==> config.mk <==
export PLATFORM = asap7
export DESIGN_NAME = spi_rx_deser_flat
export DESIGN_NICKNAME = d
export VERILOG_FILES = /design/src/rtl/spi_rx_deser_if.sv /design/src/rtl/spi_rx_deser.sv /design/src/flat_wrapper.sv
export SDC_FILE = /design/constraint.sdc
export NUM_CORES = 1
export LEC_CHECK = 0
export BUFFER_PORTS_ARGS = -buffer_cell BUFx2_ASAP7_75t_R
export CELL_PAD_IN_SITES_DETAIL_PLACEMENT = 0
export CELL_PAD_IN_SITES_GLOBAL_PLACEMENT = 1
export CORE_UTILIZATION = 44
export CORNER = BC
export DETAILED_ROUTE_END_ITERATION = 12
export PLACE_DENSITY = 0.85
export SYNTH_ARGS = -nofsm -noshare
export SYNTH_HDL_FRONTEND = slang
export SYNTH_SLANG_ARGS = --single-unit
==> constraint.sdc <==
# times in ps, capacitances in fF
create_clock -name clk -period 220 [get_ports clk]
set_input_delay 44 -clock clk [delete_from_list [all_inputs] [get_ports clk]]
set_output_delay 44 -clock clk [all_outputs]
set_load 0.5 [all_outputs]
==> src/rtl/spi_rx_deser_if.sv <==
// spi_rx_deser_if: received-word valid/ready stream
interface spi_rx_deser_if #(parameter int DATA_W = 8);
  logic [DATA_W-1:0] rx_data;
  logic              rx_valid;
  logic              rx_ready;
  modport master (output rx_data, rx_valid, input rx_ready);
  modport slave  (input rx_data, rx_valid, output rx_ready);
endinterface

==> src/rtl/spi_rx_deser.sv <==
// spi_rx_deser: SPI receive deserializer with registered valid/ready output, overrun and abort pulses
module spi_rx_deser #(
  parameter int DATA_W    = 8,
  parameter bit MSB_FIRST = 1'b1
) (
  input  logic                 clk,
  input  logic                 rst,
  input  logic                 sck_rise,
  input  logic                 cs_n,
  input  logic                 miso,
  spi_rx_deser_if.master       rx,
  output logic                 overrun,
  output logic                 frame_abort,
  output logic                 frame_active,
  output logic [7:0]           word_cnt
);
  localparam int CW = $clog2(DATA_W) + 1;
  localparam logic [0:0] IDLE = 1'b0, SHIFT = 1'b1;
  logic [0:0]        state;
  logic [DATA_W-1:0] sr, sr_base, sr_next;
  logic [CW-1:0]     bcnt, bcnt_base;
  logic [7:0]        wc_base;
  logic              start, sample, done, load;
  // a frame start clears the per-frame state in the same cycle it may sample bit 0
  always_comb begin
    start     = state == IDLE && !cs_n;
    sample    = !cs_n && sck_rise;
    sr_base   = start ? '0 : sr;
    bcnt_base = start ? '0 : bcnt;
    wc_base   = start ? '0 : word_cnt;
    sr_next   = MSB_FIRST ? {sr_base[DATA_W-2:0], miso} : {miso, sr_base[DATA_W-1:1]};
    done      = sample && bcnt_base == CW'(DATA_W - 1);
    load      = done && (!rx.rx_valid || rx.rx_ready);
  end
  always_ff @(posedge clk) begin
    if (rst) begin
      state       <= IDLE;
      sr          <= '0;
      bcnt        <= '0;
      word_cnt    <= '0;
      overrun     <= 1'b0;
      frame_abort <= 1'b0;
      rx.rx_data  <= '0;
      rx.rx_valid <= 1'b0;
    end else begin
      state       <= cs_n ? IDLE : SHIFT;
      frame_abort <= state == SHIFT && cs_n && bcnt != '0;
      overrun     <= done && rx.rx_valid && !rx.rx_ready;
      bcnt        <= cs_n ? '0 : !sample ? bcnt_base : done ? '0 : bcnt_base + CW'(1);
      sr          <= cs_n ? sr : sample ? sr_next : sr_base;
      word_cnt    <= done ? (wc_base == 8'hFF ? wc_base : wc_base + 8'd1) : wc_base;
      rx.rx_valid <= load || (rx.rx_valid && !rx.rx_ready);
      if (load) rx.rx_data <= sr_next;
    end
  end
  assign frame_active = state == SHIFT;
endmodule

==> src/flat_wrapper.sv <==
// flat-port wrapper written by rule: the top's interface ports become plain ports
module spi_rx_deser_flat 
#(
  parameter int DATA_W    = 8,
  parameter bit MSB_FIRST = 1'b1
)
  (clk, rst, sck_rise, cs_n, miso, overrun, frame_abort, frame_active, word_cnt, rx_rx_data, rx_rx_valid, rx_rx_ready);
  spi_rx_deser_if #(.DATA_W(DATA_W)) rx_i ();
  input  logic clk;
  input  logic rst;
  input  logic sck_rise;
  input  logic cs_n;
  input  logic miso;
  output logic overrun;
  output logic frame_abort;
  output logic frame_active;
  output logic [7:0] word_cnt;
  output wire logic [$bits(rx_i.rx_data)-1:0] rx_rx_data;
  output wire logic [$bits(rx_i.rx_valid)-1:0] rx_rx_valid;
  input wire logic [$bits(rx_i.rx_ready)-1:0] rx_rx_ready;
  assign rx_rx_data = rx_i.rx_data;
  assign rx_rx_valid = rx_i.rx_valid;
  assign rx_i.rx_ready = rx_rx_ready;
  spi_rx_deser #(.DATA_W(DATA_W), .MSB_FIRST(MSB_FIRST)) u_core (.clk(clk), .rst(rst), .sck_rise(sck_rise), .cs_n(cs_n), .miso(miso), .rx(rx_i), .overrun(overrun), .frame_abort(frame_abort), .frame_active(frame_active), .word_cnt(word_cnt));
endmodule
# After elaboration in Yosys (flattened, before gate mapping)
# Index checks and enable logic that the tools add are counted.
# op_classes
n_eq_ne	2
reduce_logical	16
mux	9
n_bitwise	1
addsub	2
# ops
operator	n
$mux 8	3
$mux 7	2
$mux 4	3
$logic_and 1x1->1	9
$add 8x1->8 const B	1
$eq 8x8->1 const B	1
$add 4x1->4 const B	1
$eq 4x3->1 const B	1
$reduce_bool 4->1	1
$logic_not 1->1	3
$logic_or 1x1->1	2
$reduce_or 2->1	1
$mux 1	1
$not 1->1	1
# totals
elab_cells	38
reg_bits	31
out_inout_bits	20

# Longest topological paths before layout
# Gate-level depths: netlist (run 1).
# depth
ltp_word	7
depth_mapped	7
ltp_nobuf	5

# Least setup slack after synthesis (run 1)
# No wires, ideal clock.
# synth_timing
path_kind	input to register
start	in cs_n
end	reg u_core.word_cnt[6]
setup_ps	15.3
setup_slack_ps	35.2
required_time_ps	204.7
cell_stages	6
n_path_buf	1
t_arrival_ps	169.5
cell_sequence	INVx1 BUFx3 AO21x1 OR4x1 OR5x1 NAND2x1
# synth_via
elab_chain_len	6
# synth_rtl
item	line_no	rtl
from (decl)	flat_wrapper.sv:12	input logic cs_n;
$logic_not 1->1 (*)	spi_rx_deser.sv:26, spi_rx_deser.sv:27	
$logic_and 1x1->1	spi_rx_deser.sv:26	start = state == IDLE && !cs_n;
$mux 8 or $mux 4 (tied branches)	spi_rx_deser.sv:30, spi_rx_deser.sv:29	
$add 8x1->8, or another cell as far along	spi_rx_deser.sv:51	word_cnt <= done ? (wc_base == 8'hFF ? wc_base : wc_base + 8'd1) : wc_base;
$mux 8 or $logic_and 1x1->1 (tied branches)	spi_rx_deser.sv:51, spi_rx_deser.sv:32	
$mux 8 (*)	spi_rx_deser.sv:51	
to (signal assigned)	spi_rx_deser.sv:51	
to (decl)	spi_rx_deser.sv:15	output logic [7:0] word_cnt
# Mark *: on every way between the ends. The rest lies on a longest branch, timed or not.
# A chain may end at the register's enable or synchronous reset.

# Worst setup path in the final report (run 1)
# layout_timing
start	reg u_core.state, in the netlist u_core.frame_active
end	reg u_core.word_cnt[7]
# layout_via
elab_chain_len	6
# layout_rtl
item	line_no	rtl
from (decl)	spi_rx_deser.sv:19	logic [0:0] state;
from (signal assigned)	spi_rx_deser.sv:46	state <= cs_n ? IDLE : SHIFT;
$not 1->1 (*)	spi_rx_deser.sv:26	
$logic_and 1x1->1 (*)	spi_rx_deser.sv:26	
$mux 8 or $mux 4 (tied branches)	spi_rx_deser.sv:30, spi_rx_deser.sv:29	
$add 8x1->8, or another cell as far along	spi_rx_deser.sv:51	
$mux 8 or $logic_and 1x1->1 (tied branches)	spi_rx_deser.sv:51, spi_rx_deser.sv:32	
$mux 8 (*)	spi_rx_deser.sv:51	
# Marks and branches as above.

==> flow_summary.json, run 1 <==
{
  "period_minus_slack_ps": 193,
  "ys_seq_elements": 31,
  "drive_above_1_share": 0.302,
  "drt_wl_total_um": 412,
  "areaGrowthSynthToFinish_pct": 17.5,
  "avgSynthCellArea_um2": 0.121,
  "synthAdderAreaFrac": 0,
  "cts_tree": "built",
  "hpwl_um": 323,
  "fin_crit_sh": 0.878,
  "syn_nets": 189,
  "tightest_slew_ps": 58.1,
  "cp-startpoint": "u_core.frame_active",
  "clock_power_share": 0.373,
  "timing_worst_setup_path_type": "reg -> reg",
  "p_leak_nw": 16.0,
  "crit_arrival_ps": 222,
  "drc": 0,
  "r2r_cells": 5,
  "fillers": 265,
  "grt_pass1_wl_um": 675,
  "r2r_setup_slack_ps": 27,
  "grt-ovfl-total": 0,
  "max_freq_mhz": 5170,
  "run_status": "completed",
  "hold_path_class": "in -> reg",
  "hold_slack_ps": 21.7,
  "postRouteAntennaNets": 0,
  "h-tree-depth": 2,
  "clk_latency_ps": 37,
  "p_sw_frac": 0.236,
  "cts_buffers": 5,
  "maxCapViolCount": 0,
  "cts.clk_slew.worst_paths_ps": 22,
  "synth_area_um2": 22.2,
  "post_drt_wl_per_cell_um": 1.55,
  "dieWidth_um": 9.10,
  "crit_fanout": 7,
  "synth-simple-area-share": 0.285,
  "place_ws_ps": 12.0,
  "fin_tns_setup_ps": 0,
  "synth_xor_xnor_area_share": 0.0145,
  "yosysTopAreaCell": "DFFHQNx1",
  "wl_m2_um": 159,
  "synthFlopType": "DFFHQNx1",
  "synth.distinct_cells": 26,
  "dr_wl_m4_um": 40,
  "firstDrtPassIters": 2,
  "p_per_area_mw_per_mm2": 15000,
  "clock_path_buffers": 2,
  "die_h_um": 9.10,
  "initial_utilization": 0.468,
  "synth-compound-area-share": 0.186,
  "required_ps": 248,
  "drt_iter0_drc": 17,
  "hold_viol": 0,
  "cp-end-kind": "register",
  "synth_comb_area_leader": "simple AND/OR/NAND/NOR gates",
  "p_seq_frac": 0.555,
  "grt_pass1_vias": 1564,
  "grt_max_degree": 17,
  "io_pins": 26,
  "setup.worst_path.end": "u_core.word_cnt[7]",
  "core_area_um2": 47.4,
  "synthArstFlopShare": 0,
  "p_comb_frac": 0.073,
  "cp.buffers_inverters": 1,
  "final-max-slew-violation-count": 0,
  "crit_cells": 5,
  "place.port_buffers": 25,
  "dr_wl_m3_um": 193,
  "relSlewSlack": 0.819,
  "slowest_stage": "DFFHQNx1",
  "synth_cells": 183,
  "finalWeightedCongestion": 0.491,
  "rsz0062_at_grt": "no",
  "cpPeakStageDelay_ps": 54,
  "via_per_inst": 6.30,
  "setup_violations": 0,
  "skew_ps": 2.68,
  "p_int_w": 0.000298,
  "cpLargestDelayFamily": "simple AND/OR/NAND/NOR gates",
  "crit_path_cell_trace": "BUFx3 > AO21x1 > OR5x1 > OR4x1 > AOI21x1",
  "via_count": 1670,
  "p_switching_w": 0.0000919,
  "regToRegStartpoint": "u_core.frame_active",
  "start_kind": "register",
  "yosysWarnings": 1,
  "cts_resized": 0,
  "finalCoreUtilization": 0.550,
  "fin_nets": 220,
  "cts_hold_buf": 0,
  "r2r-end": "u_core.word_cnt[7]",
  "cts_root_buf": "BUFx2",
  "netlist_top_cells_area": "DFFHQNx1 41%, OR3x1 7.9%, INVx1 7.3%",
  "synth.top_cell.area_share": 0.408,
  "ys_seq_area_frac": 0.408,
  "gr-usage-all-layers": 0.0663,
  "vdd_drop_max_v": 0.00330,
  "fin_ws_ps": 26.7,
  "dieArea_um2": 82.8,
  "rows": 25,
  "cts.sinks": 31,
  "antenna_cells": 0,
  "post-cts-setup-buffers": 0
}
-- layer usage --
layer  GRT usage  up-vias  part of all wire
M7             0        -                 0
M6             0        0                 0
M5        0.0295        0             0.041
M4        0.0262       24             0.097
M3         0.127      106              0.47
M2         0.142      868              0.39
M1             -      672                 -
-- cell usage in the layout (no fill, tap or decap), types with 6 or more instances in the layout --
master,n
INVx1,37
BUFx2,32
DFFHQNx1,31
OR3x1,20
NAND2x1,13
AOI21x1,10
OA211x2,10
AO21x1,8
NOR2x1,7
BUFx3,6
-- how the worst min path moves through the flow --
| stage | from | end | slack (ps) | depth (start not counted) |
|---|---|---|---|---|
| final | miso | u_core.sr[0] | 22 | 3 |
| after global routing | miso | u_core.sr[0] | 20 | 3 |
| after CTS | miso | u_core.sr[0] | 20 | 3 |
| after detailed placement | u_core.word_cnt[7] | u_core.word_cnt[7] | 42 | 1 |
| after global placement | u_core.word_cnt[7] | u_core.word_cnt[7] | 41 | 1 |
| after floorplan | u_core.word_cnt[7] | u_core.word_cnt[7] | 39 | 1 |
-- synth_stat cells, types with 2 or more instances --
| master | count |
|---|---|
| OR2x2 | 4 |
| OA21x2 | 3 |
| NAND2x1 | 13 |
| OR5x1 | 3 |
| DFFHQNx1 | 31 |
| BUFx6f | 2 |
| INVx1 | 37 |
| AOI21x1 | 10 |
| OR4x1 | 5 |
| BUFx2 | 4 |
| AO21x1 | 8 |
| AND2x2 | 5 |
| NOR2x1 | 7 |
| AND4x1 | 2 |
| OA211x2 | 10 |
| AND5x1 | 3 |
| OAI21x1 | 4 |
| OR3x1 | 20 |
| XNOR2x2 | 2 |
| AND3x1 | 4 |
-- power by group through the flow --
| stage | Combinational, W | Clock [W] | Sequential [W] |
|---|---|---|---|
| 3_5_place_dp | 0.0000282 | 0 | 0.000225 |
| 4_1_cts | 0.0000283 | 0.000146 | 0.000216 |
| 5_1_grt | 0.0000295 | 0.000153 | 0.000216 |
| 2_1_floorplan | 0.0000234 | 0 | 0.000225 |
| 3_3_place_gp | 0.0000280 | 0 | 0.000225 |
| 6_report | 0.0000283 | 0.000145 | 0.000216 |
-- final cells by class --
| class | instances | area, um2 | area share |
|---|---|---|---|
| inverters | 38 | 1.71 | 0.0655 |
| flip-flops and latches | 31 | 9.04 | 0.347 |
| multi-input cells | 107 | 10.8 | 0.413 |
| well taps | 50 | 1.46 | 0.0560 |
| clock buffers | 8 | 0.744 | 0.0285 |
| repair buffers | 31 | 2.35 | 0.0901 |
-- per-stage QoR --
step,cell area (um2),power (W),cells
floorplan,22.2,0.000248,183
global placement,25.3,0.000253,257
detailed placement,25.3,0.000253,257
CTS,26.1,0.000391,265
global route,26.1,0.000399,265
finish,26.1,0.000390,265
-- sequential cells by signal, indices dropped and copies added, names as in the netlist --
name / cells
u_core.frame_active: 1
u_core.rx.rx_data: 8
u_core.overrun: 1
u_core.frame_abort: 1
u_core.rx.rx_valid: 1
u_core.sr: 7
u_core.bcnt: 4
u_core.word_cnt: 8
-- tightest hold or removal path: cells and delay by family --
kind            cells  cell delay (ps)
buf+inv             1               12
simple gates        1                7
compound gates      1                8
-- logic make-up (layout without fill, tap and decap cells) --
kind of cell / count (synthesis) / after routing
xor gates and xnor gates: 2 / 2
and+or+nand+nor: 68 / 68
buffers and inverters: 45 / 77
DFF: 31 / 31
AOI/OAI and AO/OA: 37 / 37
No activity file was read; power rests on OpenSTA's default activity.
==> run 2, diff against run 1 <==
--- a/config.mk
+++ b/config.mk
@@ -8,6 +8,7 @@
 export BUFFER_PORTS_ARGS = -buffer_cell BUFx2_ASAP7_75t_R
 export CELL_PAD_IN_SITES_DETAIL_PLACEMENT = 0
 export CELL_PAD_IN_SITES_GLOBAL_PLACEMENT = 1
+export CORE_ASPECT_RATIO = 1.4
 export CORE_UTILIZATION = 44
 export CORNER = BC
 export DETAILED_ROUTE_END_ITERATION = 12
==> flow_summary.json, run 2 (same netlist as run 1, synthesis figures left out) <==
{
  "crit_path_cell_trace": "INVx1 > OA21x2 > AND5x1 > BUFx3 > NOR3x1 > OAI21x1",
  "clk_latency_ps": 38,
  "via_per_inst": 5.86,
  "die_h_um": 10.4,
  "place.port_buffers": 25,
  "multi_input_area_um2": 10.8,
  "cpPeakStageDelay_ps": 55,
  "setup.worst_path.end": "u_core.word_cnt[5]",
  "antenna_cells": 0,
  "clock_path_buffers": 2,
  "core_area_um2": 48.1,
  "fin_ws_ps": 25.8,
  "cts_hold_buf": 0,
  "max_freq_mhz": 5150,
  "via_count": 1611,
  "cts_resized": 0,
  "dieWidth_um": 8,
  "drc": 0,
  "h-tree-depth": 2,
  "final_common_cell": "INVx1",
  "regArea_um2": 9.04,
  "drt_wl_total_um": 402,
  "cts_tree": "built",
  "timing_worst_setup_path_type": "reg -> reg",
  "fillers": 288,
  "slowest_stage": "DFFHQNx1",
  "rsz0062_at_grt": "no",
  "place_ws_ps": 10.8,
  "firstDrtPassIters": 3,
  "maxCapViolCount": 0,
  "p_per_area_mw_per_mm2": 14900,
  "postRouteAntennaNets": 0,
  "r2r-end": "u_core.word_cnt[5]",
  "areaGrowthSynthToFinish_pct": 18.9,
  "cts.clk_slew.worst_paths_ps": 25,
  "post-cts-setup-buffers": 0,
  "r2r_cells": 6,
  "drive_above_1_share": 0.302,
  "tightest_slew_ps": 53.5,
  "vdd_drop_max_v": 0.00449,
  "fin_nets": 220,
  "post_drt_wl_per_cell_um": 1.46,
  "io_pins": 26,
  "r2r_setup_slack_ps": 26,
  "grt_max_degree": 17,
  "wl_m2_um": 155,
  "final_cell_mix": "37 x INVx1, 31 x DFFHQNx1, 30 x BUFx2",
  "dr_wl_m4_um": 27,
  "final-max-slew-violation-count": 0,
  "fin_crit_sh": 0.883,
  "regToRegStartpoint": "u_core.frame_active",
  "relSlewSlack": 0.833,
  "skew_ps": 3.32,
  "start_kind": "register",
  "top_regs": "u_core.rx.rx_data: 8 flops, u_core.word_cnt: 8 flops, u_core.sr: 7 flops",
  "required_ps": 249,
  "period_minus_slack_ps": 194,
  "cts.sinks": 31,
  "grt-ovfl-total": 0,
  "grt_pass1_wl_um": 689,
  "rows": 30,
  "hold_path_class": "in -> reg",
  "drt_iter0_drc": 63,
  "run_status": "completed",
  "cts_buffers": 5,
  "initial_utilization": 0.461,
  "fin_tns_setup_ps": 0,
  "min_delay_path_depth": 3,
  "cp-startpoint": "u_core.frame_active",
  "gr-usage-all-layers": 0.0633,
  "p_leak_nw": 16.1,
  "dr_wl_m3_um": 205,
  "setup_violations": 0,
  "dieArea_um2": 83.2,
  "crit_fanout": 7,
  "crit_arrival_ps": 223,
  "finalWeightedCongestion": 0.518,
  "cp-end-kind": "register",
  "cts_root_buf": "BUFx2",
  "hold_viol": 0,
  "grt_pass1_vias": 1606,
  "hpwl_um": 316
}
run 2: worst max-delay path: cells and delay by family (launching register included):
family | cells | cell delay, ps
flops | 1 | 55
simple gates | 2 | 49
buf+inv | 2 | 43
compound gates | 2 | 36
run 2: layout make-up:
type,count,share of cell area
Clock buffer,6,0.0227
Clock inverter,2,0.00663
Inverter,38,0.0647
Multi-Input combinational cell,107,0.408
Sequential cell,31,0.343
Tap cell,60,0.0663
Timing Repair Buffer,31,0.0890
run 2: worst min path at each step:
| stage | startpoint | to | slack, ps |
|---|---|---|---|
| 6_report | miso | u_core.sr[0] | 18 |
| 5_1_grt | miso | u_core.sr[0] | 16 |
| 4_1_cts | miso | u_core.sr[0] | 18 |
| 3_5_place_dp | u_core.word_cnt[7] | u_core.word_cnt[7] | 42 |
| 3_3_place_gp | u_core.word_cnt[7] | u_core.word_cnt[7] | 41 |
| 2_1_floorplan | u_core.word_cnt[7] | u_core.word_cnt[7] | 39 |
run 2: through the flow:
step	utilization	power (W)	std cells	hold WS, ps	cell area, um2
floorplan	-	0.000248	183	39.3	22.2
CTS	0.548	0.000395	275	18.1	26.4
detailed placement	0.532	0.000253	267	42.3	25.6
global placement	0.532	0.000253	267	40.7	25.6
finish	0.548	0.000394	275	18.1	26.4
global route	0.548	0.000404	275	16.5	26.4
run 2: power breakdown:
part | leakage, nW | internal [W] | switching [W]
clock | 0.576 | 0.0000676 | 0.0000818
sequential | 5.10 | 0.000214 | 0.00000226
combinational | 10.4 | 0.0000111 | 0.0000172
total | 16.1 | 0.000293 | 0.000101
run 2: layer usage:
| layer | share of wire | track usage | up-vias |
|---|---|---|---|
| M7 | 0 | 0 | - |
| M6 | 0 | 0 | 0 |
| M5 | 0.035 | 0.0228 | 0 |
| M4 | 0.067 | 0.0233 | 17 |
| M3 | 0.51 | 0.134 | 62 |
| M2 | 0.39 | 0.127 | 860 |
| M1 | - | - | 672 |
